### src/rtl/jk_updown_counter.sv
// Modulo-MODULUS up/down counter built from JK toggle stages (J = K = toggle).
// Adds parallel load, count enable, combinational terminal count and a registered wrap pulse.
module jk_updown_counter #(
  parameter int unsigned WIDTH   = 4,
  parameter int unsigned MODULUS = 10
) (
  input  logic             clk,
  input  logic             reset,
  input  logic             en,
  input  logic             up,
  input  logic             load,
  input  logic [WIDTH-1:0] load_val,
  output logic [WIDTH-1:0] Q,
  output logic [WIDTH-1:0] Qn,
  output logic             tc,
  output logic             wrap
);

  localparam logic [WIDTH-1:0] MaxVal = WIDTH'(MODULUS - 1);
  localparam logic [WIDTH:0]   ModExt = (WIDTH + 1)'(MODULUS);

  logic [WIDTH-1:0] q_q, q_d;
  logic             wrap_q, wrap_d;
  logic [WIDTH-1:0] toggle;
  logic [WIDTH-1:0] jk_next;
  logic [WIDTH-1:0] low_mask;
  logic             at_max, at_zero, load_ok;

  // Bit i toggles when all lower bits are 1 (counting up) or all 0 (counting down).
  always_comb begin
    toggle   = '0;
    low_mask = '0;
    for (int unsigned i = 0; i < WIDTH; i++) begin
      low_mask = '0;
      for (int unsigned j = 0; j < i; j++) begin
        low_mask[j] = 1'b1;
      end
      if (up) begin
        toggle[i] = en & ((q_q & low_mask) == low_mask);
      end else begin
        toggle[i] = en & ((q_q & low_mask) == '0);
      end
    end
  end

  // JK characteristic equation with J = K = toggle.
  always_comb begin
    jk_next = '0;
    for (int unsigned i = 0; i < WIDTH; i++) begin
      jk_next[i] = (toggle[i] & ~q_q[i]) | (~toggle[i] & q_q[i]);
    end
  end

  always_comb begin
    at_max  = (q_q == MaxVal);
    at_zero = (q_q == '0);
    tc      = up ? at_max : at_zero;
    load_ok = ({1'b0, load_val} < ModExt);
  end

  // Load and the wrap boundary override the plain JK next state.
  always_comb begin
    q_d    = jk_next;
    wrap_d = 1'b0;
    if (load) begin
      q_d = load_ok ? load_val : '0;
    end else if (en && tc) begin
      q_d    = up ? '0 : MaxVal;
      wrap_d = 1'b1;
    end
  end

  always_ff @(posedge clk or posedge reset) begin
    if (reset) begin
      q_q    <= '0;
      wrap_q <= 1'b0;
    end else begin
      q_q    <= q_d;
      wrap_q <= wrap_d;
    end
  end

  assign Q    = q_q;
  assign Qn   = ~q_q;
  assign wrap = wrap_q;

  q_in_range_a: assert property (@(posedge clk) disable iff (reset) ({1'b0, q_q} < ModExt));

endmodule
### config.mk
export PLATFORM = ihp-sg13g2
export DESIGN_NAME = jk_updown_counter
export DESIGN_NICKNAME = d
export VERILOG_FILES = /design/src/rtl/jk_updown_counter.sv
export SDC_FILE = /design/constraint.sdc
export NUM_CORES = 1
export LEC_CHECK = 0
export BUFFER_PORTS_ARGS = -buffer_cell sg13g2_buf_2
export CAP_MARGIN = 20
export CORE_AREA = 20 20 83 86
export CTS_BUF_LIST = sg13g2_buf_2 sg13g2_buf_4 sg13g2_buf_8
export CTS_CLUSTER_DIAMETER = 80
export DETAILED_ROUTE_END_ITERATION = 8
export DIE_AREA = 0 0 103 106
export PLACE_DENSITY_LB_ADDON = 0.12
export SLEW_MARGIN = 0
export SYNTH_ARGS = -nofsm -noshare
export SYNTH_HDL_FRONTEND = slang
export SYNTH_SLANG_ARGS = --single-unit
### constraint.sdc
create_clock -name clk -period 0.8 [get_ports clk]
set_input_delay 0.2 -clock clk [delete_from_list [all_inputs] [get_ports clk]]
set_output_delay 0.2 -clock clk [all_outputs]
set_load 0.1 [all_outputs]
==> results of run 1 <==
worst reg2reg max path, stage by stage, from the launching register on:
cell and delay (ns):
sg13g2_dfrbpq_2 0.20, sg13g2_buf_1 0.09, sg13g2_buf_8 0.08, sg13g2_and3_1 0.11, sg13g2_o21ai_1 0.07, sg13g2_xnor2_1 0.11
sg13g2_o21ai_1 0.11
worst min-delay path by stage:
stage | start | end | cells past startpoint
floorplan | load | wrap | 1
global placement | load | wrap | 2
detailed placement | load_val[0] | Q[0] | 3
CTS | load_val[0] | Q[0] | 3
global route | load | wrap | 2
finish | load | wrap | 2
metrics by stage:
stage	setup slack (ns)	util (%)	cells	hold slack (ns)	instance area, um2
4_1_cts	-0.192	33.5	85	0.236	1260
5_1_grt	-0.247	39.6	89	0.236	1500
2_1_floorplan	-0.575	-	43	0.259	675
3_5_place_dp	-0.152	28.3	77	0.383	1070
3_3_place_gp	-0.151	28.3	77	0.385	1070
6_report	-0.183	39.6	89	0.236	1500
cell type report:
cell class	count	area [um2]	share of cell area [%]
Timing Repair Buffer	43	791	52.9
Multi-Input combinational cell	31	356	23.8
Sequential cell	5	252	16.9
Inverter	6	63.5	4.25
Clock buffer	3	27.2	1.82
Clock inverter	1	5.44	0.364
per-layer routing:
metal   vias up  GRT usage (%)  part of all wire (%)
Metal3        0           4.28                    44
Metal5        -              0                     0
Metal4        0              0                     0
Metal1      245              -                     -
Metal2      184           6.39                    56
power groups by stage:
stage          clock network [mW]  logic [mW]  registers, mW
2_1_floorplan                   0       0.236          0.528
3_3_place_gp                    0       0.579          0.416
3_5_place_dp                    0       0.577          0.415
4_1_cts                     0.139       0.693          0.408
5_1_grt                     0.155       0.900          0.406
6_report                    0.135       0.860          0.404
cells by family after synthesis:
family / Yosys count
AO/OA/AOI/OAI: 11
XOR/XNOR: 4
buffers and inverters: 7
flip-flops: 5
AND/OR/NAND/NOR: 16
layout by cell type (no fill, tap or decap), drive strengths merged:
| cell | n |
|---|---|
| and2 | 1 |
| nand2 | 1 |
| nand3b | 2 |
| dfrbpq | 5 |
| nor3 | 4 |
| a21oi | 1 |
| buf | 46 |
| and4 | 1 |
| and3 | 1 |
| nand3 | 3 |
| nor4 | 1 |
| inv | 7 |
| o21ai | 10 |
| nor2 | 2 |
| xnor2 | 4 |
sequential cells by signal (all words and copies together), names as in the netlist:
signal,count
Q,4
wrap,1
repair_timing:
action,4_1_cts,5_1_grt
endpoints found under the hold margin,0,0
pin swaps,5,6
gates cloned,0,0
endpoints found under the setup margin,12,13
gates resized for setup,19,14
setup buffers,4,6
==> results.toml, run 1 <==
[outcome]
status = "finished with violations"
violations = "setup timing"

[finish]
num-nets-final = 99
insertedDiodeCount = 0
fillCellCount = 248
area_delta_synth_final_pct = 135
drive_above_1_share_pct = 49.4

[timing]
max_slew_margin_pct = 91.5
pins_over_their_fanout_limit = 0
layout_setup_ws_ns = -0.183
setup_total_negative_slack_ns = -0.636
final_clock_period_utilization_by_the_worst_path_pct = 123
final_report_max_slew_violation_count = 0
rsz_0062_raised_after_global_routing = "yes"
layout_min_cycle_time_ns = 0.983
fmax_mhz = 1020
final_count_of_negative_setup_slack_endpoints = 8
clock_skew_ns = 0.00116
timing_worst_slew_pin_value_ns = 0.213
final-hold-violation-count = 0

[power_and_ir_drop]
leakage_nw = 159
p_switching_mw = 0.496
power.clock.fraction_pct = 9.6
intPower_mw = 0.903
power_frac_comb_pct = 61.5
power_mw = 1.40
max-vdd-ir-drop_uv = 3030
power_frac_seq_pct = 28.9
power_per_cell_area_mw_per_mm2 = 936
power.switching_fraction_pct = 35.5

[worst_setup_path]
setup.worst_path.end_class = "output port"
cp.arrival_ns = 0.78
r2r_end = "Q[2]"
crit_path_max_incr_delay_ns = 0.20
critical_path.endpoint = "tc"
crit-reg2reg-launch = "Q[0]"
criticalPathCategory = "register to output port"
startpoint = "Q[0]"
critPathSlowestCell = "sg13g2_dfrbpq_2"
timing.critical_path.max_delay_family = "simple AND/OR/NAND/NOR gates"
timing.critical_path.cells = "and2_2, a21oi_2, nor3_2, buf_16"
startpoint_type = "register"
worst-path-max-fanout = 4
length_in_cells_of_the_worst_reg_to_reg_path = 6
crit_path_cell_count = 4
cp_data_required_time_ns = 0.60
crit_buf_inv = 1
rrSetupSlack_ns = -0.11

[synthesis]
yosys-mux-area-fraction_pct = 0
combinational_family_with_the_most_area_after_synthesis = "simple AND/OR/NAND/NOR gates"
synth.cell_area_um2 = 635
ys_seq_elements = 5
synth_compound_gate_area_share_pct = 16.6
syn-instance-count = 43
synthSimpleGateAreaFrac_pct = 26.9
synth_cell_type_count = 15
synth-seq-area-share_pct = 38.6
synth_warnings = 1
top_cell_types_by_occurrence_after_synthesis = "10 x sg13g2_o21ai_1, 6 x sg13g2_inv_1, 5 x sg13g2_dfrbpq_1, 4 x sg13g2_nor3_1, 4 x sg13g2_xnor2_1"
yosysTopAreaCellShare_pct = 38.6
netlist_top_cells_area = "sg13g2_dfrbpq_1 39%, sg13g2_o21ai_1 14%, sg13g2_xnor2_1 9.1%"
syn_area_per_cell_um2 = 14.8
mappedNetlistNets = 52
synth_flop_cell = "sg13g2_dfrbpq_1"
post_synthesis_share_of_cell_area_spent_on_xor_and_xnor_gates_pct = 9.14
netlist.top_cell.by_area = "sg13g2_dfrbpq_1"
cell_with_the_most_instances_after_synthesis = "sg13g2_o21ai_1"

[global_route]
grt.total_usage_pct = 2.59
grt_antenna_before_repair = 0
grt-ovfl-total = 0
largest_net_degree_at_the_start_of_global_routing = 8
grt_pass1_wl_um = 3020
grt_pass1_vias = 491

[floorplan]
die-height_um = 106
start_util_pct = 16.8
core_mm2 = 0.00377
die_x_um = 103
die_area_mm2 = 0.0109
io_pins = 19
nWellTaps = 0
num_rows = 16

[clock_tree]
cts_sinks = 5
clock_tree.root_cell = "sg13g2_buf_2"
path_clk_slew_ns = 0.04
cts_hold_buf = 0
worst_skew_pair.late_latency_ns = 0.14
cts.htree.levels = 1
number_of_cts_inserted_buffers = 3
cts_tree = "done"
clock_tree.buffer_depth = 2

[route]
metal4RoutedLength_um = 0
drtPass1Iterations = 2
detail_route.vias_per_cell = 4.82
drtIter0Drc = 9
detail_route.wirelength.metal2_um = 1090
dr_total_vias = 429
finalWirelength_um = 1930
route.detailed.drc = 0
antenna_left = 0
routed-wl-metal3_um = 842
detail_route.wl_per_cell_um = 21.7

[placed_design]
portBuffers = 18
gp_routability_congestion = 0.516
dp_hpwl_um = 1500

[run]
max_cap_violations = 0

[worst_hold_path]
hold_class = "input port to register"
Note: power is estimated with default switching activity, not from simulation.
==> run 2: changes to the inputs <==
--- a/config.mk
+++ b/config.mk
@@ -5,6 +5,7 @@
 export SDC_FILE = /design/constraint.sdc
 export NUM_CORES = 1
 export LEC_CHECK = 0
+export ABC_AREA = 1
 export BUFFER_PORTS_ARGS = -buffer_cell sg13g2_buf_2
 export CAP_MARGIN = 20
 export CORE_AREA = 20 20 83 86
==> results.toml, run 2 <==
[synthesis]
synth.cell_area_um2 = 677
synth_warnings = 1
syn-instance-count = 52
syn_area_per_cell_um2 = 13.0
synth_flop_cell = "sg13g2_dfrbpq_1"
synth-seq-area-share_pct = 36.2
cell_with_the_most_instances_after_synthesis = "sg13g2_inv_1"
synth_cell_type_count = 15
yosysTopAreaCellShare_pct = 36.2
netlist_top_cells_area = "sg13g2_dfrbpq_1 36%, sg13g2_inv_1 8.8%, sg13g2_xnor2_1 8.6%"
mappedNetlistNets = 61
top_cell_types_by_occurrence_after_synthesis = "11 x sg13g2_inv_1, 6 x sg13g2_nand2_1, 5 x sg13g2_dfrbpq_1"
ys_seq_elements = 5
netlist.top_cell.by_area = "sg13g2_dfrbpq_1"

[timing]
setup_total_negative_slack_ns = -0.610
final_report_max_slew_violation_count = 0
layout_min_cycle_time_ns = 0.924
max_slew_margin_pct = 91.4
timing_worst_slew_pin_value_ns = 0.215
final-hold-violation-count = 0
layout_setup_ws_ns = -0.124
final_count_of_negative_setup_slack_endpoints = 8
final_clock_period_utilization_by_the_worst_path_pct = 116
rsz_0062_raised_after_global_routing = "yes"
hold-worst-slack_ns = 0.232
pins_over_their_fanout_limit = 0
clock_skew_ns = 0.00256
fmax_mhz = 1080

[finish]
fillCellCount = 267
area_delta_synth_final_pct = 92.2
seqCellArea_um2 = 252
finalInstanceArea_mm2 = 0.00130
largest_register_ffs = 4
num-nets-final = 101
finish.cell_count_without_fillers = 91
drive_above_1_share_pct = 54.9
multiInputGateArea_um2 = 392
insertedDiodeCount = 0
finalCoreUtilization_pct = 34.5
most_common_cell_after_layout_fill_and_taps_aside = "sg13g2_buf_2"
most-common-layout-cells = "15 x sg13g2_buf_2, 10 x sg13g2_buf_1, 9 x sg13g2_inv_1, 9 x sg13g2_buf_8, 6 x sg13g2_nor2_2"

[run]
max_cap_violations = 0

[clock_tree]
cts.htree.levels = 1
cts_sinks = 5
worst_skew_pair.late_latency_ns = 0.14
number_of_cts_inserted_buffers = 3
cts_tree = "done"
clock_tree.root_cell = "sg13g2_buf_2"
cts_hold_buf = 0
path_clk_slew_ns = 0.04
clock_tree.buffer_depth = 2

[floorplan]
core_mm2 = 0.00377
die_x_um = 103
die_area_mm2 = 0.0109
nWellTaps = 0
start_util_pct = 17.9
die-height_um = 106
num_rows = 16
io_pins = 19

[worst_setup_path]
criticalPathCategory = "register to output port"
cp.arrival_ns = 0.72
cp_data_required_time_ns = 0.60
worst-path-max-fanout = 3
setup.worst_path.end_class = "output port"
startpoint_type = "register"
rrSetupSlack_ns = -0.11

[power_and_ir_drop]
intPower_mw = 0.845
power_per_cell_area_mw_per_mm2 = 1100
leakage_nw = 164
p_switching_mw = 0.585
max-vdd-ir-drop_uv = 4720
power_frac_comb_pct = 60.4
power.switching_fraction_pct = 40.9
power_frac_seq_pct = 29.9
power_mw = 1.43
power.clock.fraction_pct = 9.7

[route]
dr_total_vias = 432
drtIter0Drc = 12
detail_route.vias_per_cell = 4.75
finalWirelength_um = 1810
antenna_left = 0
detail_route.wl_per_cell_um = 19.8
route.detailed.drc = 0
drtPass1Iterations = 3

[global_route]
grt-ovfl-total = 0
largest_net_degree_at_the_start_of_global_routing = 8
grt_pass1_vias = 490
grt.total_usage_pct = 2.49
grt_pass1_wl_um = 2920
grt_antenna_before_repair = 0

[placed_design]
portBuffers = 18
placed_cells_incl_taps = 78
gp_routability_congestion = 0.517
pre_cts_ws_ns = -0.101
dp_hpwl_um = 1470
postPlaceCellArea_mm2 = 0.00101

[worst_hold_path]
hold_class = "input port to register"

[outcome]
violations = "setup timing"
status = "finished with violations"
run 2: changes by cell type after synthesis, sizes merged, moves of 2 or more:
cell,previous run,this run
inv,6,11
nor2,2,6
o21ai,10,4
nand3b,2,0
nand2,1,9
nand4,0,2
a21oi,1,3
nor3,4,2
run 2: critical path, stage by stage, from the launching register on:
cell and delay [ns]:
sg13g2_dfrbpq_2 0.20, sg13g2_buf_1 0.08, sg13g2_buf_8 0.08, sg13g2_buf_8 0.07, sg13g2_inv_1 0.05, sg13g2_buf_8 0.11
run 2: timing repair:
item / CTS / global route
endpoints found under the setup margin: 10 / 12
gates resized for setup: 12 / 12
pin swaps: 2 / 7
endpoints found under the hold margin: 0 / 0
cloned: 0 / 0
setup buffers: 4 / 6
run 2: path summary, 6_finish.rpt:
path / from / to / cells past startpoint
min in group asynchronous: reset / Q[0] / 2
hold reg to reg: Q[2] / Q[2] / 4
setup / recovery: Q[0] / Qn[0] / 5
setup reg to reg: Q[0] / Q[2] / 8
max in group asynchronous: reset / Q[2] / 2
hold / removal: load_val[0] / Q[0] / 3
run 2: layout make-up:
type | count | share of cell area (%)
clock buffer | 3 | 2.09
clock inverter | 1 | 0.418
inverter | 11 | 6.14
multi-input combinational | 36 | 30.1
sequential | 5 | 19.4
timing repair buffer | 35 | 41.8
run 2: logic make-up after synthesis:
group	share of synthesized area (%)
flops	36.2
simple gates	35.4
buf+inv	8.85
compound gates	11.0
xor+xnor	8.58
run 2: metal layers:
layer	wire (um)	global-route usage, %	vias to the layer above	share of wire [%]
Metal1	-	-	245	-
Metal2	871	5.79	185	48
Metal3	928	4.38	2	51
Metal4	6	0	0	0.33
Metal5	0	0	-	0
run 2: power by group through the flow:
stage               Combinational [mW]  Sequential, mW  Clock (mW)
floorplan                        0.315           0.574           0
global placement                 0.682           0.436           0
detailed placement               0.682           0.434           0
CTS                              0.775           0.431       0.145
global route                     0.913           0.431       0.158
finish                           0.864           0.428       0.139
